`config.mk`:
```
export PLATFORM = ihp-sg13g2
export DESIGN_NAME = vga_scene_flat
export DESIGN_NICKNAME = d
export VERILOG_FILES = /design/src/rtl/vga_scene_if.sv /design/src/rtl/vga_scene.sv /design/src/flat_wrapper.sv
export SDC_FILE = /design/constraint.sdc
export NUM_CORES = 1
export LEC_CHECK = 0
export ABC_AREA = 1
export BUFFER_PORTS_ARGS = -buffer_cell sg13g2_buf_4
export CAP_MARGIN = 10
export CORE_ASPECT_RATIO = 0.7
export CORE_UTILIZATION = 40
export DETAILED_ROUTE_END_ITERATION = 8
export SETUP_SLACK_MARGIN = 0.15
export SYNTH_ARGS = -nofsm -noshare
export SYNTH_HDL_FRONTEND = slang
export SYNTH_SLANG_ARGS = --single-unit
```
`constraint.sdc`:
```
create_clock -name clk -period 1.35 [get_ports clk]
set_input_delay 0.0675 -clock clk [delete_from_list [all_inputs] [get_ports clk]]
set_output_delay 0.0675 -clock clk [all_outputs]
set_load 0.01 [all_outputs]
```
`src/rtl/vga_scene_if.sv`:
```
// vga_scene_if: game-logic inputs and VGA outputs of the scene renderer.
interface vga_scene_if;
   logic [11:0] x_begin, y_begin, p_x;
   logic [3:0]  score, miss;
   logic        end_show;
   logic        hsync, vsync, frame_tick;
   logic [3:0]  vga_r, vga_g, vga_b;
   modport master (output x_begin, y_begin, p_x, score, miss, end_show,
                   input hsync, vsync, frame_tick, vga_r, vga_g, vga_b);
   modport slave  (input x_begin, y_begin, p_x, score, miss, end_show,
                   output hsync, vsync, frame_tick, vga_r, vga_g, vga_b);
endinterface

```
`src/rtl/vga_scene.sv`:
```
// vga_scene: VGA raster renderer that paints the object, paddle and end screen from per-frame shadow copies of its inputs.
// Defining VGA_SCORE_BAR_EN adds the score and miss bars.
module vga_scene #(
   parameter int CLK_DIV = 4,
   parameter int OBJ_W   = 40,
   parameter int OBJ_H   = 40,
   parameter int PAD_W   = 100,
   parameter int PAD_Y   = 380,
   parameter int PAD_H   = 10,
   parameter int H_VIS   = 640,
   parameter int H_FP    = 16,
   parameter int H_SYNC  = 96,
   parameter int H_BP    = 48,
   parameter int V_VIS   = 480,
   parameter int V_FP    = 10,
   parameter int V_SYNC  = 2,
   parameter int V_BP    = 33
) (
   input logic clk,
   input logic rst,
   vga_scene_if.slave bus
);
   localparam int DW = $clog2(CLK_DIV);
   localparam logic [DW-1:0] DIV_LAST = DW'(CLK_DIV - 1);
   localparam logic [9:0] HV = 10'(H_VIS), HS0 = 10'(H_VIS + H_FP), HS1 = 10'(H_VIS + H_FP + H_SYNC);
   localparam logic [9:0] HL = 10'(H_VIS + H_FP + H_SYNC + H_BP - 1);
   localparam logic [9:0] VV = 10'(V_VIS), VS0 = 10'(V_VIS + V_FP), VS1 = 10'(V_VIS + V_FP + V_SYNC);
   localparam logic [9:0] VL = 10'(V_VIS + V_FP + V_SYNC + V_BP - 1);
   localparam logic [12:0] OW = 13'(OBJ_W), OH = 13'(OBJ_H), PW = 13'(PAD_W);
   localparam logic [12:0] PY0 = 13'(PAD_Y), PY1 = 13'(PAD_Y + PAD_H);
   logic [DW-1:0] div;
   logic [9:0]    h, v;
   logic [11:0]   sx, sy, sp;
   logic [3:0]    ss, sm;
   logic          se;
   logic          pix_en, load, vis, obj, pad, bar_s, bar_m;
   logic [12:0]   h13, v13;
   logic [11:0]   rgb_n;
   assign pix_en = div == DIV_LAST;
   assign load   = pix_en && h == 10'd0 && v == VV;
   assign h13    = {3'b0, h};
   assign v13    = {3'b0, v};
   assign vis    = h < HV && v < VV;
   // 13-bit sums keep coordinates near 4095 from wrapping back onto the screen
   assign obj = h13 >= {1'b0, sx} && h13 < {1'b0, sx} + OW && v13 >= {1'b0, sy} && v13 < {1'b0, sy} + OH;
   assign pad = h13 >= {1'b0, sp} && h13 < {1'b0, sp} + PW && v13 >= PY0 && v13 < PY1;
`ifdef VGA_SCORE_BAR_EN
   assign bar_s = v >= 10'd8  && v <= 10'd15 && h >= 10'd8 && h13 < 13'd8 + {5'b0, ss, 4'b0};
   assign bar_m = v >= 10'd20 && v <= 10'd27 && h >= 10'd8 && h13 < 13'd8 + {5'b0, sm, 4'b0};
`else
   logic unused_bar;
   assign unused_bar = ^{ss, sm};
   assign bar_s = 1'b0;
   assign bar_m = 1'b0;
`endif
   assign rgb_n = !vis ? 12'h000 : se ? 12'h400 : bar_s ? 12'h0F0 : bar_m ? 12'hF00 :
                  obj ? 12'hFF0 : pad ? 12'h0FF : 12'h000;
   always_ff @(posedge clk or negedge rst)
      if (!rst) begin
         div            <= '0;
         h              <= '0;
         v              <= '0;
         {sx, sy, sp}   <= '0;
         {ss, sm, se}   <= '0;
         bus.hsync      <= 1'b1;
         bus.vsync      <= 1'b1;
         bus.frame_tick <= 1'b0;
         {bus.vga_r, bus.vga_g, bus.vga_b} <= '0;
      end else begin
         div            <= pix_en ? '0 : div + 1'b1;
         bus.frame_tick <= load;
         if (pix_en) begin
            h         <= h == HL ? 10'd0 : h + 10'd1;
            if (h == HL) v <= v == VL ? 10'd0 : v + 10'd1;
            bus.hsync <= !(h >= HS0 && h < HS1);
            bus.vsync <= !(v >= VS0 && v < VS1);
            {bus.vga_r, bus.vga_g, bus.vga_b} <= rgb_n;
         end
         if (load) begin
            {sx, sy, sp} <= {bus.x_begin, bus.y_begin, bus.p_x};
            {ss, sm, se} <= {bus.score, bus.miss, bus.end_show};
         end
      end
endmodule

```
`src/flat_wrapper.sv`:
```
// flat-port wrapper written by rule: the top's interface ports become plain ports
module vga_scene_flat 
#(
   parameter int CLK_DIV = 4,
   parameter int OBJ_W   = 40,
   parameter int OBJ_H   = 40,
   parameter int PAD_W   = 100,
   parameter int PAD_Y   = 380,
   parameter int PAD_H   = 10,
   parameter int H_VIS   = 640,
   parameter int H_FP    = 16,
   parameter int H_SYNC  = 96,
   parameter int H_BP    = 48,
   parameter int V_VIS   = 480,
   parameter int V_FP    = 10,
   parameter int V_SYNC  = 2,
   parameter int V_BP    = 33
)
  (clk, rst, bus_x_begin, bus_y_begin, bus_p_x, bus_score, bus_miss, bus_end_show, bus_hsync, bus_vsync, bus_frame_tick, bus_vga_r, bus_vga_g, bus_vga_b);
  vga_scene_if bus_i ();
  input logic clk;
  input logic rst;
  input wire logic [$bits(bus_i.x_begin)-1:0] bus_x_begin;
  input wire logic [$bits(bus_i.y_begin)-1:0] bus_y_begin;
  input wire logic [$bits(bus_i.p_x)-1:0] bus_p_x;
  input wire logic [$bits(bus_i.score)-1:0] bus_score;
  input wire logic [$bits(bus_i.miss)-1:0] bus_miss;
  input wire logic [$bits(bus_i.end_show)-1:0] bus_end_show;
  output wire logic [$bits(bus_i.hsync)-1:0] bus_hsync;
  output wire logic [$bits(bus_i.vsync)-1:0] bus_vsync;
  output wire logic [$bits(bus_i.frame_tick)-1:0] bus_frame_tick;
  output wire logic [$bits(bus_i.vga_r)-1:0] bus_vga_r;
  output wire logic [$bits(bus_i.vga_g)-1:0] bus_vga_g;
  output wire logic [$bits(bus_i.vga_b)-1:0] bus_vga_b;
  assign bus_i.x_begin = bus_x_begin;
  assign bus_i.y_begin = bus_y_begin;
  assign bus_i.p_x = bus_p_x;
  assign bus_i.score = bus_score;
  assign bus_i.miss = bus_miss;
  assign bus_i.end_show = bus_end_show;
  assign bus_hsync = bus_i.hsync;
  assign bus_vsync = bus_i.vsync;
  assign bus_frame_tick = bus_i.frame_tick;
  assign bus_vga_r = bus_i.vga_r;
  assign bus_vga_g = bus_i.vga_g;
  assign bus_vga_b = bus_i.vga_b;
  vga_scene #(.CLK_DIV(CLK_DIV), .OBJ_W(OBJ_W), .OBJ_H(OBJ_H), .PAD_W(PAD_W), .PAD_Y(PAD_Y), .PAD_H(PAD_H), .H_VIS(H_VIS), .H_FP(H_FP), .H_SYNC(H_SYNC), .H_BP(H_BP), .V_VIS(V_VIS), .V_FP(V_FP), .V_SYNC(V_SYNC), .V_BP(V_BP)) u_core (.clk(clk), .rst(rst), .bus(bus_i));
endmodule
```
# == After elaboration in Yosys (flattened, before gate mapping) ==
# Cells that the tools add are included.
# totals
ff_bits,74
inputBits,47
# classes
n_addsub,6
order_cmp,14
eq_ne,4
n_mux,7
n_reduce_logical,15
# ops
operator,count
$lt 10x13->1,3
$ge 10x12->1,3
$mux 12,3
$lt 10x9->1 const B,3
$add 12x6->13 const B,2
$add 10x1->10 const B,2
$eq 10x10->1 const B,2
$ge 10x9->1 const B,2
$lt 10x10->1 const B,2
$mux 10,2
$add 12x7->13 const B,1
$logic_and 1x1->1,11
$eq 10x9->1 const B,1
$ge 10x10->1 const B,1
$logic_not 10->1,1
$mux 8,1
$add 2x1->2 const B,1
$eq 2x2->1 const B,1
$logic_not 1->1,2
$mux 2,1
$reduce_and 2->1,1

# == Longest topological paths before layout ==
# Gate-level depths: netlist of the first run.
# depth
depth_word,9
depth_mapped,19

# == Least setup slack after synthesis of the first run ==
# OpenSTA, ideal clock, no wires.
# synth_timing
kind,flip-flop to flip-flop
from,register u_core.div[0]
to,register u_core.v[9]
setup_ns,0.128
arrival_ns,1.157
slack_ns,0.065
path_stages_with_launch,12
synth_period_minus_slack_ns,1.285
path_cell_list,dfrbpq_1 > nand2_2 > nor3_2 > nand2_2 > nor2_2 > inv_2 > nor3_2 > buf_8 > nand2_2 > nor3_2 > nand2_1 > a22oi_1
# synth_between
elab_chain_len,2
# synth_lines
element,line,rtl
"start, declared",vga_scene.sv:31,logic [DW-1:0] div;
"start signal, assigned",vga_scene.sv:70,div <= pix_en ? '0 : div + 1'b1;
$eq 2x2->1,vga_scene.sv:39,assign pix_en = div == DIV_LAST;
$reduce_and 2->1 (no line),n/a,
"end signal, assigned",vga_scene.sv:74,if (h == HL) v <= v == VL ? 10'd0 : v + 10'd1;
"end, declared",vga_scene.sv:32,"logic [9:0] h, v;"
# No other way between the ends.
# A chain may end at the register's enable or synchronous reset.

# == Worst setup path after layout of the first run ==
# layout_timing
from,register u_core.h[1]
to,"register, netlist name u_core.bus.vga_r[1]"
# layout_between
elab_chain_len,7
word_cells_on_any_way,10
cone_classes,3 x order compare; 3 x mux; 4 x reduce/logical
# layout_lines
element,line,rtl
"start, declared",vga_scene.sv:32,
"start signal, assigned",vga_scene.sv:73,h <= h == HL ? 10'd0 : h + 10'd1;
$lt 10x13->1 or $ge 10x12->1 (tied branches),vga_scene.sv:45,"assign obj = h13 >= {1'b0, sx} && h13 < {1'b0, sx} + OW && v13 >= {1'b0, sy} && v13 < {1'b0, sy} + OH;"
$logic_and 1x1->1 (3 in a row),vga_scene.sv:45,
$mux 12,vga_scene.sv:57,obj ? 12'hFF0 : pad ? 12'h0FF : 12'h000;
$mux 12,vga_scene.sv:56,assign rgb_n = !vis ? 12'h000 : se ? 12'h400 : bar_s ? 12'h0F0 : bar_m ? 12'hF00 :
$mux 12 *,vga_scene.sv:56,
# Mark *: on every way between the ends. The rest lies on a longest branch, timed or not.

==> impl_metrics.ini, run 1 <==
[synth]
synth_cell_type_count = 29
ys_seq_area_share_pct = 45.64
ys.flop_type = sg13g2_dfrbpq_1
yosys_register_bits = 66
synth_area_leader_cell = sg13g2_dfrbpq_1
post_syn_area_per_cell_sq_um = 13.97
synth.net_count = 554
yosysWarningCount = 1
synthesis.area_sq_um = 7085
synth.top_cell.area_share_pct = 45.64
synthTopCellsByArea = sg13g2_dfrbpq_1 (46%), sg13g2_nand2_1 (13%), sg13g2_inv_1 (4.8%)
synthCells = 507

[detailed_routing]
route.detailed.drc = 0
viasPerCell = 5.427
vias = 3929
metal4_wirelength_microns = 441
wl_microns = 15730
drt-wirelength-per-cell_microns = 21.73
metal3_wirelength_microns = 7431
drt_iter0_markers = 260
drt-metal2-wl_microns = 7861
detail-route-antenna-nets = 0
drtPass1Iterations = 4

[power_and_ir_drop]
p_leak_uw = 0.5030
max-vdd-ir-drop_mv = 18.80
cellPowerDensity_nw_per_um2 = 485.9

[run]
drv.max_cap_violation_count = 0

[sta]
drv_fanout = 1
highest_attainable_clock_frequency_ghz = 0.7462
final_clock_period_utilization_by_the_worst_path_pct = 99.27
fin_hold_viols = 0
worst_slew_margin_rel_pct = 89.42
final_clock_skew_ns = 0.004411
finalWorstSetupSlack_ns = 0.009874
final_max_slew_viol_count = 0
period_minus_slack_ns = 1.340
timing.final.setup_violations = 0
totalNegativeSetupSlack_ns = 0
tightestPinTransition_ns = 0.2652
grt_setup_unrepaired = true

[clocking]
clock_tree.buffer_depth = 2
clk_transition_reported_paths_ns = 0.03
cts.sink_count = 66
cts_max_level = 4
worst_skew_pair.late_latency_ns = 0.29
cts_root_buffer = sg13g2_buf_8
tritoncts = built
numCtsBuffers = 17

[setup_path]
r2r-start = u_core.h[1]$_DFFE_PN0P_
critical_path_arrival_ns = 1.50
worstRegToRegCells = 17
critical_path.endpoint_type = flip-flop
crit-reg2reg-capture = u_core.bus.vga_r[1]$_DFFE_PN0P_
timing.critical_path.from = u_core.h[1]$_DFFE_PN0P_
worstSetupStartpointType = flip-flop
worstSetupEndpoint = u_core.bus.vga_r[1]$_DFFE_PN0P_
timing_worst_setup_path_type = flip-flop to flip-flop
critical_path_peak_fanout = 3
ff2ff_setup_slack_ns = 0.01
critical_path_required_ns = 1.51

[placement]
place_area_sq_um = 8281
post-dp-hpwl_microns = 11230
port_buffers = 53
dp_worst_setup_slack_ns = -0.03951
dpl.cell_count = 605
gp_routability_congestion = 0.4788

[global_route]
total_congestion_overflow_after_global_routing = 0
grt_antenna_before_repair = 0
grt_pass1_wl_microns = 24550
via_count_of_the_first_global_routing_pass = 4153
maximum_number_of_pins_on_one_net_before_global_route_repair = 17
grt_total_usage_pct = 7.433

[run_status]
run_status = finished with violations
failed_checks = max-fanout violations

[finish]
area.growth.synth_to_final_pct = 54.08
layout.nets = 759
proportion_of_layout_cells_with_a_drive_suffix_above_1_pct = 29.97
final-instance-count-excl-fill = 724
antennaDiodeCount = 0
finalInstanceArea_sq_um = 10920

[floorplanning]
floorplan.die.width_microns = 194.1
rows = 29
die_h_microns = 146.4
design.core.area_sq_um = 17360
initial_utilization_pct = 40.80
dieArea_sq_um = 28400
boundaryPins = 62
tapcell.inserted = 0

[hold_path]
hold_path.class = flip-flop to flip-flop
==> state kept, by name, summed over array words and instances, names as in the netlist <==
signal / cells
u_core.h: 10
u_core.bus.hsync: 1
u_core.sp: 12
u_core.bus.vga_r: 2
u_core.bus.vga_g: 1
u_core.v: 10
u_core.bus.frame_tick: 1
u_core.sy: 12
u_core.se: 1
u_core.div: 2
u_core.bus.vga_b: 1
u_core.bus.vsync: 1
u_core.sx: 12
==> metal layers <==
metal	global-route usage [%]	share of wire [%]	up-vias
Metal2	16.68	50	1741
Metal1	-	-	2107
Metal4	0	2.8	0
Metal5	0	0	-
Metal3	13.30	47	81
==> cell usage after synthesis, types with 13 or more instances <==
cell,count
sg13g2_nor3_1,13
sg13g2_nor2_1,45
sg13g2_a22oi_1,22
sg13g2_buf_1,15
sg13g2_inv_1,63
sg13g2_dfrbpq_1,66
sg13g2_a21oi_1,19
sg13g2_nand3_1,15
sg13g2_xnor2_1,22
sg13g2_nand2_1,123
sg13g2_o21ai_1,36
sg13g2_mux2_1,15
==> layout make-up <==
| type | instances | area, sq um |
|---|---|---|
| Fill cell | 903 | 6447 |
| Sequential cell | 66 | 3257 |
| Timing Repair Buffer | 213 | 2872 |
| Clock inverter | 14 | 76.20 |
| Inverter | 67 | 393.7 |
| Multi-Input combinational cell | 347 | 3569 |
| Clock buffer | 17 | 749.3 |
==> logic make-up after synthesis <==
logic type | share of synthesized area (%)
and+or+nand+nor | 25.20
buffers and inverters | 8.810
AOI/OAI and AO/OA | 11.18
DFF | 45.64
xor gates and xnor gates | 5.327
muxes | 3.842
==> worst max-delay path, cell delays in order (launching register included) <==
cell and delay [ns]:
sg13g2_dfrbpq_2 0.20, sg13g2_inv_2 0.05, sg13g2_nand2_1 0.05, sg13g2_nand2_1 0.04, sg13g2_nand2_2 0.07, sg13g2_nand3_1 0.05
sg13g2_nand2_1 0.07, sg13g2_nand2_1 0.05, sg13g2_nand2_1 0.06, sg13g2_nand2_1 0.06, sg13g2_nand2_2 0.07, sg13g2_nand2_2 0.04
sg13g2_nand2_2 0.05, sg13g2_nand2_2 0.04, sg13g2_nand2_2 0.06, sg13g2_nor2b_2 0.07, sg13g2_nand3_1 0.12, sg13g2_o21ai_1 0.06
==> metrics by stage <==
| step | total power (uW) | hold slack, ns | utilization (%) |
|---|---|---|---|
| 2_1_floorplan | 2596 | 0.1645 | - |
| 4_1_cts | 5335 | 0.2967 | 57.59 |
| 3_5_place_dp | 2700 | 0.2344 | 47.69 |
| 5_1_grt | 5452 | 0.3009 | 62.87 |
| 3_3_place_gp | 2696 | 0.2311 | 47.69 |
| 6_report | 5304 | 0.2963 | 62.87 |
==> cell usage in the layout (no fill, tap or decap), types with 8 or more instances in the layout <==
cell / instances
sg13g2_mux2_1: 15
sg13g2_inv_2: 10
sg13g2_xnor2_1: 22
sg13g2_a22oi_1: 22
sg13g2_nor3_2: 9
sg13g2_nor2_1: 30
sg13g2_dlygate4sd3_1: 38
sg13g2_buf_2: 10
sg13g2_nor2_2: 17
sg13g2_buf_8: 8
sg13g2_nand2_1: 66
sg13g2_dfrbpq_1: 53
sg13g2_o21ai_1: 36
sg13g2_nand3_1: 15
sg13g2_dfrbpq_2: 13
sg13g2_buf_4: 54
sg13g2_buf_1: 92
sg13g2_a21oi_1: 15
sg13g2_nand2_2: 60
sg13g2_buf_16: 28
sg13g2_inv_1: 69
==> timing repair <==
action / 4_1_cts / 5_1_grt
endpoints found under the hold margin: 40 / 0
setup buffers: 24 / 26
resized for setup: 30 / 109
pin swaps: 10 / 28
hold buffers: 38 / 0
setup endpoints to repair: 49 / 57
==> power by group <==
part           internal (uW)  switching (uW)  total, uW
Clock                   1800             744       2550
Sequential              2550            12.4       2560
Combinational            135            64.6        199
==> how the worst min path moves through the flow <==
stage                                      end  depth (start not counted)                             from
2_1_floorplan  u_core.bus.frame_tick$_DFF_PN0_                          0                              rst
3_3_place_gp          u_core.sy[7]$_DFFE_PN0P_                          3                   bus_y_begin[7]
3_5_place_dp          u_core.sx[9]$_DFFE_PN0P_                          3                   bus_x_begin[9]
4_1_cts               u_core.sy[8]$_DFFE_PN0P_                          4                   bus_y_begin[8]
5_1_grt               u_core.sp[0]$_DFFE_PN0P_                          4                       bus_p_x[0]
6_report       u_core.bus.vga_r[2]$_DFFE_PN0P_                          2  u_core.bus.vga_r[2]$_DFFE_PN0P_
Power figures use the tool's default switching activity.
==> run 2: changes to the inputs <==
--- a/config.mk
+++ b/config.mk
@@ -6,7 +6,7 @@
 export NUM_CORES = 1
 export LEC_CHECK = 0
 export ABC_AREA = 1
-export BUFFER_PORTS_ARGS = -buffer_cell sg13g2_buf_4
+export BUFFER_PORTS_ARGS = -buffer_cell sg13g2_buf_2
 export CAP_MARGIN = 10
 export CORE_ASPECT_RATIO = 0.7
 export CORE_UTILIZATION = 40
==> constraint.sdc (replaced) <==
create_clock -name clk -period 1.6 [get_ports clk]
set_input_delay 0.08 -clock clk [delete_from_list [all_inputs] [get_ports clk]]
set_output_delay 0.08 -clock clk [all_outputs]
set_load 0.01 [all_outputs]
==> impl_metrics.ini, run 2 (same netlist as run 1, synthesis figures left out) <==
[sta]
period_minus_slack_ns = 1.367
totalNegativeSetupSlack_ns = 0
fin_hold_viols = 0
final_clock_period_utilization_by_the_worst_path_pct = 85.42
tightestPinTransition_ns = 0.2661
finalWorstSetupSlack_ns = 0.2333
worst_slew_margin_rel_pct = 89.39
highest_attainable_clock_frequency_ghz = 0.7317
timing.final.setup_violations = 0
final_max_slew_viol_count = 0
grt_setup_unrepaired = true
final_clock_skew_ns = 0.004521
drv_fanout = 1

[setup_path]
path_depth = 16
worstRegToRegCells = 16
critical_path_required_ns = 1.77
critical_path_arrival_ns = 1.53
critical_path.endpoint_type = flip-flop
cpMaxStageDelayCell = sg13g2_dfrbpq_2
worstSetupStartpointType = flip-flop
critical_path_peak_fanout = 4
cell_by_cell_listing_of_the_critical_path = nand2_2, xnor2_1, nor2_1, a21oi_2, nand2_2, nand2_2, nand2_1, nand2_1, nand2_1, nand2_1, nand2_1, nand2_2, nor2b_2, nand2_2, nand2_2, nand3_1
cp_slowest_stage_delay_ns = 0.21
timing.critical_path.max_delay_family = simple AND/OR/NAND/NOR gates
timing.critical_path.buf_inv = 0
most_used_cell_cp = sg13g2_nand2_2
timing_worst_setup_path_type = flip-flop to flip-flop

[clocking]
cts_max_level = 4
numCtsBuffers = 17
cts.sink_count = 66
tritoncts = built
clock_tree.buffer_depth = 2
worst_skew_pair.late_latency_ns = 0.29
clk_transition_reported_paths_ns = 0.03
cts_root_buffer = sg13g2_buf_8

[detailed_routing]
drt_iter0_markers = 212
drtPass1Iterations = 5
detail-route-antenna-nets = 0
route.detailed.drc = 0
drt-wirelength-per-cell_microns = 22.45
wl_microns = 14730
vias = 3637
viasPerCell = 5.544

[floorplanning]
floorplan.die.width_microns = 194.1
dieArea_sq_um = 28400
boundaryPins = 62
tapcell.inserted = 0
initial_utilization_pct = 40.80
design.core.area_sq_um = 17360
die_h_microns = 146.4
rows = 29

[placement]
dp_worst_setup_slack_ns = 0.1422
gp_routability_congestion = 0.4793
post-dp-hpwl_microns = 10950
port_buffers = 53

[finish]
layout_commonest_cell = sg13g2_nand2_1
area.growth.synth_to_final_pct = 32.39
final_cell_mix = sg13g2_nand2_1 (105), sg13g2_inv_1 (67), sg13g2_buf_2 (60), sg13g2_dfrbpq_1 (53), sg13g2_buf_1 (44)
proportion_of_layout_cells_with_a_drive_suffix_above_1_pct = 22.41
num-fill-cells = 988
antennaDiodeCount = 0
layout.nets = 691

[global_route]
grt_total_usage_pct = 7.015
grt_antenna_before_repair = 0
maximum_number_of_pins_on_one_net_before_global_route_repair = 17
grt_pass1_wl_microns = 22640
total_congestion_overflow_after_global_routing = 0
via_count_of_the_first_global_routing_pass = 3743

[hold_path]
hold_path.class = input pin to async pin

[run_status]
run_status = finished with violations
failed_checks = max-fanout violations

[power_and_ir_drop]
max-vdd-ir-drop_mv = 10.59
cellPowerDensity_nw_per_um2 = 475.4
p_leak_uw = 0.5639

[run]
drv.max_cap_violation_count = 0
-- run 2: cell types whose count changed in the layout (fill, tap and decap cells not counted), moves of 5 or more --
cell	change
sg13g2_nor2_1	+6
sg13g2_nand2_2	-39
sg13g2_buf_8	-5
sg13g2_nor2_2	-6
sg13g2_nand2_1	+39
sg13g2_buf_16	-12
sg13g2_buf_4	-52
sg13g2_buf_2	+50
sg13g2_buf_1	-48
-- run 2: path summary, 6_finish.rpt --
kind	start	end	slack, ns
min	rst	u_core.bus.hsync$_DFFE_PN1P_	0.03
max in group asynchronous	rst	u_core.v[5]$_DFFE_PN0P_	1.09
max	u_core.sx[3]$_DFFE_PN0P_	u_core.bus.vga_g[2]$_DFFE_PN0P_	0.23
min reg2reg	u_core.div[0]$_DFF_PN0_	u_core.div[0]$_DFF_PN0_	0.26
max reg2reg	u_core.sx[3]$_DFFE_PN0P_	u_core.bus.vga_g[2]$_DFFE_PN0P_	0.23
min in group clk	u_core.div[0]$_DFF_PN0_	u_core.div[0]$_DFF_PN0_	0.26
-- run 2: repair_timing --
item / CTS / global route
setup buffers: 4 / 19
pin swaps: 1 / 21
endpoints found under the setup margin: 4 / 32
cloned: 0 / 0
hold buffers: 37 / 0
endpoints found under the hold margin: 37 / 0
gates resized for setup: 4 / 56
-- run 2: worst register-to-register path: cells and delay by family (launching register included) --
kind	cells	stage delay (ns)
XOR/XNOR	1	0.15
flip-flops	1	0.21
AO/OA/AOI/OAI	1	0.05
AND/OR/NAND/NOR	14	0.84
-- run 2: area by class of cell --
class / count / area [sq um] / area share [%]
Clock inverter: 14 / 76.20 / 0.8124
Multi-Input combinational cell: 347 / 3349 / 35.71
Sequential cell: 66 / 3257 / 34.72
Timing Repair Buffer: 145 / 1544 / 16.46
Inverter: 67 / 404.6 / 4.313
Clock buffer: 17 / 749.3 / 7.988
-- run 2: per-layer routing --
layer | GRT usage, % | wire (microns) | vias to the layer above
Metal5 | 0 | 30 | -
Metal4 | 0.1236 | 393 | 3
Metal3 | 13.07 | 7236 | 75
Metal2 | 14.97 | 7070 | 1593
Metal1 | - | - | 1966
-- run 2: metrics by stage --
stage	area, sq um	cells	power (uW)	utilization [%]	hold WS, ns
5_1_grt	9380	656	4576	54.02	0.02441
2_1_floorplan	7085	507	2189	-	0.1770
3_5_place_dp	7599	565	2253	43.76	0.2489
4_1_cts	9070	637	4480	52.24	0.02379
3_3_place_gp	7599	565	2251	43.76	0.2469
6_report	9380	656	4459	54.02	0.02689
-- run 2: power breakdown --
group / switching (uW) / total (uW) / internal [uW]
Clock: 642 / 2160 / 1520
Sequential: 10.1 / 2160 / 2150
Combinational: 47.9 / 139 / 90.5
==> run 3: changes to the inputs <==
==> constraint.sdc (replaced) <==
create_clock -name clk -period 1.6 [get_ports clk]
set_input_delay 0.32 -clock clk [delete_from_list [all_inputs] [get_ports clk]]
set_output_delay 0.32 -clock clk [all_outputs]
set_load 0.01 [all_outputs]
==> impl_metrics.ini, run 3 (same netlist as run 1, synthesis figures left out) <==
[run_status]
run_status = finished with violations
failed_checks = max-fanout violations

[sta]
worst_slew_margin_rel_pct = 90.80
fin_hold_viols = 0
period_minus_slack_ns = 1.382
final_clock_period_utilization_by_the_worst_path_pct = 86.38
totalNegativeSetupSlack_ns = 0
final_max_slew_viol_count = 0
highest_attainable_clock_frequency_ghz = 0.7236
grt_setup_unrepaired = true
drv_fanout = 1
final_clock_skew_ns = 0.009966
timing.final.setup_violations = 0
tightestPinTransition_ns = 0.2307

[power_and_ir_drop]
power_frac_clock_pct = 48.7
p_leak_uw = 0.5890
internal_power_uw = 3711
max-vdd-ir-drop_mv = 15.35
comb_power_share_pct = 1.9
post-layout-total-power_uw = 4372
seq_power_share_pct = 49.4
sw_frac_of_total_pct = 15.10
power_switching_uw = 660.2
cellPowerDensity_nw_per_um2 = 496.6

[global_route]
grt_antenna_before_repair = 0
grt_total_usage_pct = 6.922
total_congestion_overflow_after_global_routing = 0
via_count_of_the_first_global_routing_pass = 3625
maximum_number_of_pins_on_one_net_before_global_route_repair = 17
grt_pass1_wl_microns = 22620

[clocking]
numCtsBuffers = 17
cts_root_buffer = sg13g2_buf_8
cts.sink_count = 66
cts_max_level = 4
postCtsHoldBufs = 0
worst_skew_pair.late_latency_ns = 0.30
clk_transition_reported_paths_ns = 0.03
clock_tree.buffer_depth = 2
tritoncts = built

[setup_path]
critical_path_required_ns = 1.77
worstSetupStartpointType = flip-flop
worstRegToRegCells = 12
critical_path_arrival_ns = 1.56
critical_path_peak_fanout = 4
critical_path.endpoint_type = flip-flop
timing_worst_setup_path_type = flip-flop to flip-flop

[placement]
port_buffers = 53
gp_routability_congestion = 0.4767
dpl.cell_count = 570
post-dp-hpwl_microns = 11170
place_area_sq_um = 7695

[detailed_routing]
metal3_wirelength_microns = 7156
top_layer_used = Metal5
detail-route-antenna-nets = 0
drt-wirelength-per-cell_microns = 23.59
drt_iter0_markers = 188
route.detailed.drc = 0
metal4_wirelength_microns = 331
drt-metal2-wl_microns = 7045
drtPass1Iterations = 4
wl_microns = 14580
vias = 3572
viasPerCell = 5.780

[finish]
finalInstanceArea_sq_um = 8803
layout_commonest_cell = sg13g2_nand2_1
area.growth.synth_to_final_pct = 24.25
layout.nets = 653
final-instance-count-excl-fill = 618
antennaDiodeCount = 0
proportion_of_layout_cells_with_a_drive_suffix_above_1_pct = 22.17
final_cell_mix = sg13g2_nand2_1 (108), sg13g2_inv_1 (68), sg13g2_dfrbpq_1 (57), sg13g2_buf_2 (56), sg13g2_nor2_1 (42)

[floorplanning]
initial_utilization_pct = 40.80
rows = 29
dieArea_sq_um = 28400
tapcell.inserted = 0
boundaryPins = 62
die_h_microns = 146.4
floorplan.die.width_microns = 194.1
design.core.area_sq_um = 17360

[run]
drv.max_cap_violation_count = 0

[hold_path]
whs_path_depth = 3
hold_path.class = input pin to flip-flop
## run 3: cell type report
class | count | area, sq um
inverter | 67 | 395.5
clock buffer | 17 | 749.3
sequential | 66 | 3250
fill | 1029 | 8560
timing repair buffer | 107 | 1005
clock inverter | 14 | 76.20
multi-input combinational | 347 | 3328
## run 3: path summary, 6_finish.rpt
check	slack (ns)	end	from
worst max-delay path	0.22	u_core.v[3]$_DFFE_PN0P_	u_core.div[1]$_DFF_PN0_
worst min-delay path	0.18	u_core.sx[7]$_DFFE_PN0P_	bus_x_begin[7]
worst max register to register	0.22	u_core.v[3]$_DFFE_PN0P_	u_core.div[1]$_DFF_PN0_
worst min register to register	0.26	u_core.div[0]$_DFF_PN0_	u_core.div[0]$_DFF_PN0_
max in group asynchronous	0.83	u_core.v[2]$_DFFE_PN0P_	rst
min in group asynchronous	0.25	u_core.bus.vga_g[2]$_DFFE_PN0P_	rst
## run 3: repair_timing
| action | in CTS | in global routing |
|---|---|---|
| endpoints found under the setup margin | 5 | 41 |
| setup buffers | 3 | 14 |
| pin swaps | 4 | 13 |
| gates resized for setup | 10 | 36 |
## run 3: per-stage QoR
step / setup slack [ns] / hold WS [ns] / util [%]
detailed placement: 0.1001 / 0.2732 / 44.32
global route: 0.06588 / 0.1500 / 50.70
floorplan: 0.3147 / 0.2580 / -
finish: 0.2180 / 0.1816 / 50.70
global placement: 0.1453 / 0.2683 / 44.32
CTS: 0.1519 / 0.1683 / 49.34
## run 3: worst max-delay path, cell delays in order, from the launching register on
cell and delay [ns]:
sg13g2_dfrbpq_1 0.20, sg13g2_nand2_2 0.08, sg13g2_buf_4 0.10, sg13g2_nor3_2 0.10, sg13g2_nand2_2 0.08, sg13g2_nor2_2 0.08, sg13g2_inv_2 0.04, sg13g2_nor3_2 0.15
sg13g2_inv_2 0.08, sg13g2_buf_1 0.08, sg13g2_nor3_1 0.15, sg13g2_nor2_1 0.07, sg13g2_a21oi_1 0.06
## run 3: metal layers
layer / global-route usage, % / vias to the layer above
Metal4: 0.03090 / 2
Metal3: 12.89 / 74
Metal1: - / 1900
Metal5: 0 / -
Metal2: 14.88 / 1596
## run 3: power by group through the flow
stage	registers, uW	clock network, uW	logic (uW)
after floorplan	2170	0	20.4
after CTS	2160	2160	84.4
final	2160	2130	85.1
after global placement	2170	0	80.4
after detailed placement	2170	0	83.2
after global routing	2160	2240	93.6
